--- config.mk ---
export PLATFORM = ihp-sg13g2
export DESIGN_NAME = az_pipe_stage
export DESIGN_NICKNAME = d
export VERILOG_FILES = /design/src/rtl/az_pipe_pkg.sv /design/src/rtl/az_pipe_slot.sv /design/src/rtl/az_pipe_stage.sv
export SDC_FILE = /design/constraint.sdc
export NUM_CORES = 1
export LEC_CHECK = 0
export BUFFER_PORTS_ARGS = -buffer_cell sg13g2_buf_2
export CORE_MARGIN = 24
export CORE_UTILIZATION = 49
export DETAILED_ROUTE_END_ITERATION = 8
export GPL_TIMING_DRIVEN = 0
export PLACE_DENSITY_LB_ADDON = 0.12
export SLEW_MARGIN = 20
export SYNTH_ARGS = -nofsm -noshare
export SYNTH_HDL_FRONTEND = slang
export SYNTH_SLANG_ARGS = --single-unit
export TNS_END_PERCENT = 10
--- constraint.sdc ---
create_clock -name cpu_clk -period 1.95 [get_ports cpu_clk]
set_input_delay 0.195 -clock cpu_clk [delete_from_list [all_inputs] [get_ports cpu_clk]]
set_output_delay 0.195 -clock cpu_clk [all_outputs]
set_load 0.01 [all_outputs]
--- src/rtl/az_pipe_pkg.sv ---
// az_pipe_pkg: shared types and constants for the az_cpu pipeline stage registers.
package az_pipe_pkg;

    localparam int unsigned PIPE_PC_W   = 30;
    localparam int unsigned PIPE_DATA_W = 32;
    localparam int unsigned PIPE_CTRL_W = 8;
    localparam int unsigned PIPE_EXP_W  = 3;

    // Control value for empty/killed entries: bit0 is gpr_wen, active-low.
    localparam logic [PIPE_CTRL_W-1:0] PIPE_CTRL_KILL = 8'h01;

    localparam logic [PIPE_EXP_W-1:0] EXP_NONE       = 3'd0;
    localparam logic [PIPE_EXP_W-1:0] EXP_MISS_ALIGN = 3'd4;

    typedef enum logic [1:0] {
        ST_EMPTY = 2'd0,
        ST_BUSY  = 2'd1,
        ST_FULL  = 2'd2
    } pipe_st_t;

    // Instruction record template at the default widths.
    typedef struct packed {
        logic [PIPE_PC_W-1:0]   pc;
        logic                   br_flag;
        logic [PIPE_CTRL_W-1:0] ctrl;
        logic [PIPE_EXP_W-1:0]  exp;
        logic [PIPE_DATA_W-1:0] data;
    } pipe_rec_t;

endpackage

--- src/rtl/az_pipe_slot.sv ---
// az_pipe_slot: one payload register entry with load and clear enables.
module az_pipe_slot #(
    parameter int unsigned   W       = 8,
    parameter logic [W-1:0]  RST_VAL = '0
) (
    input  logic         cpu_clk,
    input  logic         cpu_rst,
    input  logic         load,
    input  logic         clear,
    input  logic [W-1:0] d,
    output logic [W-1:0] q
);

    // Clear wins over load so a flush never lets a record slip in.
    always_ff @(posedge cpu_clk or posedge cpu_rst) begin
        if (cpu_rst) begin
            q <= RST_VAL;
        end else if (clear) begin
            q <= RST_VAL;
        end else if (load) begin
            q <= d;
        end
    end

endmodule

--- src/rtl/az_pipe_stage.sv ---
// az_pipe_stage: valid/ready pipeline stage register with stall, flush and
// exception injection. Define AZ_PIPE_SKID_EN for the two-entry skid variant
// with a registered in_ready.
module az_pipe_stage
    import az_pipe_pkg::*;
#(
    parameter int unsigned        PC_W      = PIPE_PC_W,
    parameter int unsigned        DATA_W    = PIPE_DATA_W,
    parameter int unsigned        CTRL_W    = PIPE_CTRL_W,
    parameter logic [CTRL_W-1:0]  CTRL_KILL = CTRL_W'(PIPE_CTRL_KILL),
    parameter int unsigned        EXP_W     = PIPE_EXP_W
) (
    input  logic              cpu_clk,
    input  logic              cpu_rst,
    input  logic              stall,
    input  logic              flush,
    input  logic              in_valid,
    output logic              in_ready,
    input  logic [PC_W-1:0]   in_pc,
    input  logic              in_br_flag,
    input  logic [CTRL_W-1:0] in_ctrl,
    input  logic [EXP_W-1:0]  in_exp,
    input  logic [DATA_W-1:0] in_data,
    input  logic              exc_req,
    input  logic [EXP_W-1:0]  exc_code,
    output logic              out_valid,
    output logic [PC_W-1:0]   out_pc,
    output logic              out_br_flag,
    output logic [CTRL_W-1:0] out_ctrl,
    output logic [EXP_W-1:0]  out_exp,
    output logic [DATA_W-1:0] out_data,
    input  logic              out_ready
);

    localparam int unsigned      REC_W   = PC_W + 1 + CTRL_W + EXP_W + DATA_W;
    localparam logic [REC_W-1:0] REC_RST = {PC_W'(0), 1'b0, CTRL_KILL, EXP_W'(0), DATA_W'(0)};

    pipe_st_t         state;
    pipe_st_t         next_state;
    logic             in_fire;
    logic             out_fire;
    logic [REC_W-1:0] cap_rec;
    logic [REC_W-1:0] head_d;
    logic [REC_W-1:0] head_q;
    logic             head_load;
`ifdef AZ_PIPE_SKID_EN
    logic             skid_load;
    logic [REC_W-1:0] skid_q;
`endif

    assign out_fire = out_valid & out_ready & ~stall;
    assign in_fire  = in_valid & in_ready & ~flush;

    // Record to store: an upstream exception wins, else a local one kills the payload.
    always_comb begin
        cap_rec = {in_pc, in_br_flag, in_ctrl, in_exp, in_data};
        if ((in_exp == EXP_W'(EXP_NONE)) && exc_req) begin
            cap_rec = {in_pc, in_br_flag, CTRL_KILL, exc_code, DATA_W'(0)};
        end
    end

    // Next state and slot load enables; flush overrides everything.
    always_comb begin
        next_state = state;
        head_load  = 1'b0;
        head_d     = cap_rec;
`ifdef AZ_PIPE_SKID_EN
        skid_load  = 1'b0;
`endif
        case (state)
            ST_EMPTY: begin
                head_load = in_fire;
                if (in_fire) next_state = ST_BUSY;
            end
            ST_BUSY: begin
                head_load = in_fire & out_fire;
`ifdef AZ_PIPE_SKID_EN
                skid_load = in_fire & ~out_fire;
`endif
                if (out_fire && !in_fire) next_state = ST_EMPTY;
`ifdef AZ_PIPE_SKID_EN
                else if (in_fire && !out_fire) next_state = ST_FULL;
`endif
            end
`ifdef AZ_PIPE_SKID_EN
            ST_FULL: begin
                head_load = out_fire;
                head_d    = skid_q;
                if (out_fire) next_state = ST_BUSY;
            end
`endif
            default: next_state = ST_EMPTY;
        endcase
        if (flush) next_state = ST_EMPTY;
    end

    // State register.
    always_ff @(posedge cpu_clk or posedge cpu_rst) begin
        if (cpu_rst) state <= ST_EMPTY;
        else         state <= next_state;
    end

    // Registered head-valid flag.
    always_ff @(posedge cpu_clk or posedge cpu_rst) begin
        if (cpu_rst) out_valid <= 1'b0;
        else         out_valid <= (next_state != ST_EMPTY);
    end

`ifdef AZ_PIPE_SKID_EN
    // Registered ready: low while both entries are occupied, and held low in reset.
    always_ff @(posedge cpu_clk or posedge cpu_rst) begin
        if (cpu_rst) in_ready <= 1'b0;
        else         in_ready <= (next_state != ST_FULL);
    end

    az_pipe_slot #(.W(REC_W), .RST_VAL(REC_RST)) u_skid (
        .cpu_clk (cpu_clk),
        .cpu_rst (cpu_rst),
        .load    (skid_load),
        .clear   (flush),
        .d       (cap_rec),
        .q       (skid_q)
    );
`else
    assign in_ready = ~out_valid | (out_ready & ~stall);
`endif

    az_pipe_slot #(.W(REC_W), .RST_VAL(REC_RST)) u_head (
        .cpu_clk (cpu_clk),
        .cpu_rst (cpu_rst),
        .load    (head_load),
        .clear   (flush),
        .d       (head_d),
        .q       (head_q)
    );

    assign {out_pc, out_br_flag, out_ctrl, out_exp, out_data} = head_q;

endmodule

==> results of run 1 <==
timing repair:
| action | in CTS | in global routing |
|---|---|---|
| setup buffers | 0 | 0 |
| setup endpoints to repair | 0 | 0 |
| endpoints found under the hold margin | 1 | 0 |
| hold buffers | 1 | 0 |
metal layers:
layer | vias up | wire, um
Metal4 | 0 | 265
Metal1 | 1618 | -
Metal5 | - | 0
Metal3 | 39 | 7390
Metal2 | 1446 | 8990
path summary, 6_finish.rpt:
kind	start	to	slack, ns
worst min register to register	u_head.q[47]	u_head.q[47]	0.29
min in group asynchronous	cpu_rst	u_head.q[47]	0.29
worst min-delay path	in_pc[10]	u_head.q[54]	0.03
max in group asynchronous	cpu_rst	u_head.q[65]	1.10
worst max-delay path	flush	u_head.q[22]	0.60
worst max register to register	state[0]	u_head.q[40]	0.61
cell families after synthesis:
logic type	Yosys count	synth area share
AND/OR/NAND/NOR	84	0.171
flip-flops	75	0.598
AO/OA/AOI/OAI	80	0.143
buffers and inverters	69	0.0883
worst min-delay path, stage by stage:
cell and delay (ns):
buf_2 0.06, inv_1 0.03, o21ai_1 0.05
state kept, by name, summed over array words and instances, names as in the netlist:
| signal | flops |
|---|---|
| u_head.q | 74 |
| state | 1 |
through the flow:
step / util / TNS [ns] / setup slack [ns] / power [W]
3_3_place_gp: 0.641 / -21.77 / -0.306 / 0.00257
3_5_place_dp: 0.668 / 0 / 0.610 / 0.00259
4_1_cts: 0.705 / 0 / 0.614 / 0.00362
5_1_grt: 0.705 / 0 / 0.482 / 0.00372
2_1_floorplan: - / 0 / 0.243 / 0.00239
6_report: 0.705 / 0 / 0.602 / 0.00360
power by group through the flow:
stage / clock network, W / logic (W) / registers [W]
after floorplan: 0 / 0.000133 / 0.00226
after global placement: 0 / 0.000320 / 0.00225
after detailed placement: 0 / 0.000348 / 0.00224
after CTS: 0.00104 / 0.000350 / 0.00222
after global routing: 0.00111 / 0.000382 / 0.00223
final: 0.00103 / 0.000347 / 0.00222
cell type report:
type | instances | share of cell area
buffer | 33 | 0.0415
clock inverter | 5 | 0.00326
multi-input combinational | 164 | 0.231
sequential | 75 | 0.440
timing repair buffer | 204 | 0.213
clock buffer | 17 | 0.0470
inverter | 36 | 0.0235
Yosys cell counts:
library cell and n:
buf_4 1, a21o_1 41, nor2b_1 3, nand2_1 1, and2_1 1, dfrbpq_1 75
buf_2 19, buf_8 4, o21ai_1 34, nor2_2 1, buf_1 9, nand3b_1 1
a21oi_1 4, a221oi_1 1, inv_1 36, nand2b_1 2, nand2b_2 1, and4_1 40
nand4_1 34
==> impl_metrics.json, run 1 <==
{
  "switching_power_w": 0.000612,
  "crit_arrival_ns": 1.56,
  "maxSlewHeadroom": 0.905,
  "core_sq_um": 11800,
  "path_buf_inv": 7,
  "violations": "fanout limit",
  "p_per_area_nw_per_um2": 431,
  "antenna_cells": 0,
  "min_period_ns": 1.35,
  "status": "finished, violations left",
  "multi_input_area_sq_um": 1930,
  "fin_nets": 615,
  "antenna_left": 0,
  "synth.distinct_cells": 19,
  "cap_viol_max_count": 0,
  "gp_congestion": 0.586,
  "initialDrtViolationCount": 237,
  "start_kind": "primary input",
  "hold_depth": 3,
  "path_class": "primary input to register",
  "regArea_sq_um": 3670,
  "cp_top_family": "buffers and inverters",
  "final_area_sq_um": 8340,
  "seqPwrFrac": 0.618,
  "gr-usage-metal2": 0.224,
  "final_common_cell": "buf_2",
  "cts_root_buffer": "buf_4",
  "layout_common_cells": "buf_2, dfrbpq_1, buf_1",
  "grt.total_usage": 0.0889,
  "placed_cell_area_sq_um": 7910,
  "hold_ws_ns": 0.0342,
  "grt_pass1_vias": 3413,
  "cts_tree": "done",
  "ys_ff_latch": 75,
  "hp-class": "primary input to register",
  "post-route-drc-count": 0,
  "postSynthCellCount": 308,
  "hold_viol": 0,
  "ir_drop_mv": 10.8,
  "grt_overflow_total": 0,
  "synth_top_area_cell": "dfrbpq_1",
  "power_switching_share": 0.170,
  "setup-violations-final": 0,
  "clock-sinks": 75,
  "antenna_found_initial": 0,
  "drv_fanout": 1,
  "cp_max_fo": 8,
  "cp.depth": 9,
  "cp.required_ns": 2.16,
  "grt_max_degree": 17,
  "use_metal4": 0.00122,
  "die_h_um": 160,
  "dp_hpwl_um": 13700,
  "wl_per_cell_um": 31.2,
  "drive_above_1_share": 0.378,
  "rsz0062_at_grt": "false",
  "clkPwrFrac": 0.286,
  "final_cells": 534,
  "reg2reg_depth": 7,
  "avgViaCountPerCell": 5.81,
  "cp_slowest_cell": "dlygate4sd3_1",
  "syn-num-nets": 392,
  "combPwrFrac": 0.097,
  "endpoint_kind": "register",
  "clock_latency_ns": 0.33,
  "synth.area.top_cells": "dfrbpq_1, and4_1, a21o_1",
  "cp_slowest_stage_delay_ns": 0.37,
  "cellLeakagePower_nw": 275,
  "taps": 0,
  "drt-total-wl_um": 16600,
  "io_pins": 160,
  "placementRows": 28,
  "skew_ns": 0.00331,
  "synth.yosys.seq_area_share": 0.598,
  "cpMostUsedCell": "buf_1",
  "ctsResizeCount": 0,
  "synth.top_cell.area_share": 0.598,
  "placedCellCount": 511,
  "grt-busiest-layer": "Metal2",
  "via_count": 3103,
  "initial_core_util": 0.519,
  "synth_area_sq_um": 6150,
  "die_area_sq_um": 25600,
  "avgSynthCellArea_sq_um": 20.0,
  "die_x_um": 160,
  "cts_max_path_buffers": 2,
  "area_delta_synth_final_pct": 35.7,
  "cp_cell_sequence": "dlygate4sd3_1 > buf_2 > inv_1 > buf_2 > buf_1 > buf_1 > buf_1 > and4_1 > a21o_1",
  "portBuffers": 159,
  "internal_power_w": 0.00298,
  "h-tree-depth": 4,
  "nFillCells": 566,
  "clk_pin_slew_ns": 0.03,
  "first_pass_iters": 4,
  "slew_violations": 0,
  "grtUsagemetal3": 0.140,
  "cts_buffers": 17,
  "yosysWarnings": 1,
  "max_freq_mhz": 742,
  "worstMarginPinSlew_ns": 0.239,
  "fin_crit_sh": 0.691,
  "grt_pass1_wl_um": 25100
}
No activity file was read; power rests on OpenSTA's default activity.
==> run 2, diff against run 1 <==
- clock period: 1.95 -> 1.3 ns (I/O delays scaled with it)
==> impl_metrics.json, run 2 (same netlist as run 1, synthesis figures left out) <==
{
  "antenna_left": 0,
  "fin_nets": 688,
  "drt-total-wl_um": 19100,
  "post-route-drc-count": 0,
  "skew_ns": 0.00271,
  "clk_pin_slew_ns": 0.03,
  "post_cts.repair.setup_buffers": 0,
  "cp_max_fo": 8,
  "cp.required_ns": 1.50,
  "ir_drop_mv": 12.8,
  "cts_root_buffer": "buf_4",
  "drive_above_1_share": 0.349,
  "path_class": "primary input to register",
  "clock-sinks": 75,
  "crit_arrival_ns": 1.43,
  "switching_power_w": 0.000984,
  "avgViaCountPerCell": 5.88,
  "portBuffers": 159,
  "initial_core_util": 0.519,
  "hold_start": "in_exp[1]",
  "largest_register_ffs": 74,
  "grt_pass1_vias": 3745,
  "die_x_um": 160,
  "area_delta_synth_final_pct": 55.4,
  "clock_latency_ns": 0.33,
  "die_area_sq_um": 25600,
  "top_layer_used": "Metal4",
  "combPwrFrac": 0.121,
  "gp_congestion": 0.578,
  "antenna_found_initial": 0,
  "nFillCells": 442,
  "maxSlewHeadroom": 0.901,
  "via_count": 3571,
  "rsz0062_at_grt": "false",
  "h-tree-depth": 4,
  "hold_depth": 3,
  "initialDrtViolationCount": 230,
  "final_common_cell": "buf_2",
  "placementRows": 28,
  "core_sq_um": 11800,
  "io_pins": 160,
  "placed_cell_area_sq_um": 7910,
  "grt_pass1_wl_um": 29000,
  "endpoint_kind": "register",
  "die_h_um": 160,
  "top_regs": "u_head.q (74), state (1)",
  "start_kind": "primary input",
  "min_period_ns": 1.23,
  "cts_buffers": 17,
  "taps": 0,
  "grt_overflow_total": 0,
  "grt.total_usage": 0.102,
  "clkPwrFrac": 0.282,
  "routed-wl-metal3_um": 7810,
  "status": "finished, violations left",
  "final_area_sq_um": 9550,
  "dp_hpwl_um": 13700,
  "setup-violations-final": 0,
  "worstMarginPinSlew_ns": 0.248,
  "layout_common_cells": "buf_2, dfrbpq_1, dlygate4sd3_1",
  "timing.rr.start": "state[0]",
  "internal_power_w": 0.00460,
  "violations": "fanout limit",
  "slew_violations": 0,
  "wl_metal2_um": 10600,
  "drv_fanout": 1,
  "wl_per_cell_um": 31.5,
  "hold_viol": 0,
  "rrSetupSlack_ns": 0.09,
  "cap_viol_max_count": 0,
  "tns_ns": 0,
  "seqPwrFrac": 0.598,
  "max_freq_mhz": 810,
  "cts_max_path_buffers": 2,
  "grt_max_degree": 17,
  "dr_wl_metal4_um": 709,
  "fin_crit_sh": 0.950,
  "registers.top_by_ff_count": "u_head.q",
  "min_to": "u_head.q[33]",
  "cts_tree": "done",
  "antenna_cells": 0,
  "first_pass_iters": 4,
  "p_per_area_nw_per_um2": 584,
  "hp-class": "primary input to register",
  "reg2reg_depth": 7,
  "power_switching_share": 0.176,
  "r2r_end": "u_head.q[56]",
  "cellLeakagePower_nw": 235
}
[run 2: how the worst max path moves through the flow]
| stage | start | end | slack (ns) | cells past startpoint |
|---|---|---|---|---|
| after floorplan | cpu_rst | state[0] | 0.31 | 1 |
| after global placement | cpu_rst | u_head.q[42] | -0.03 | 2 |
| after detailed placement | state[0] | u_head.q[20] | -0.03 | 7 |
| after CTS | flush | u_head.q[44] | 0.006 | 9 |
| after global routing | flush | u_head.q[69] | 0.002 | 9 |
| final | flush | u_head.q[60] | 0.07 | 9 |
[run 2: area by class of cell]
cell class | count | area (sq um) | area share
Sequential cell | 75 | 3670 | 0.385
Buffer | 33 | 347 | 0.0363
Multi-Input combinational cell | 164 | 1930 | 0.202
Inverter | 36 | 198 | 0.0207
Clock inverter | 5 | 27.2 | 0.00285
Clock buffer | 17 | 392 | 0.0410
Timing Repair Buffer | 277 | 2990 | 0.313
[run 2: routing by layer]
metal,track usage,up-vias
Metal1,-,1770
Metal2,0.275,1677
Metal3,0.147,124
Metal4,0,0
Metal5,0,-
[run 2: power groups by stage]
| stage | registers [W] | logic (W) | clock network [W] |
|---|---|---|---|
| global placement | 0.00336 | 0.000480 | 0 |
| global route | 0.00334 | 0.000731 | 0.00170 |
| detailed placement | 0.00336 | 0.000522 | 0 |
| finish | 0.00333 | 0.000674 | 0.00157 |
| floorplan | 0.00338 | 0.000200 | 0 |
| CTS | 0.00333 | 0.000662 | 0.00158 |
[run 2: through the flow]
step	util	hold slack, ns	total power, W	worst slack, ns	instances
3_5_place_dp	0.668	0.267	0.00388	-0.0251	511
4_1_cts	0.806	0.00260	0.00557	0.00616	607
2_1_floorplan	-	0.183	0.00358	0.310	308
6_report	0.807	0.0165	0.00558	0.0650	607
3_3_place_gp	0.641	0.257	0.00384	-0.0348	467
5_1_grt	0.807	0.00151	0.00577	0.00188	607
[run 2: critical path: stages]
cell	delay, ns
dlygate4sd3_1	0.37
buf_2	0.09
inv_1	0.04
buf_2	0.09
buf_2	0.14
buf_1	0.14
buf_1	0.19
nand4_1	0.16
o21ai_1	0.07
[run 2: timing repair]
item,in CTS,in global routing
setup endpoints to repair,17,44
hold buffers,74,0
gates resized for setup,1,8
hold endpoints to repair,73,0
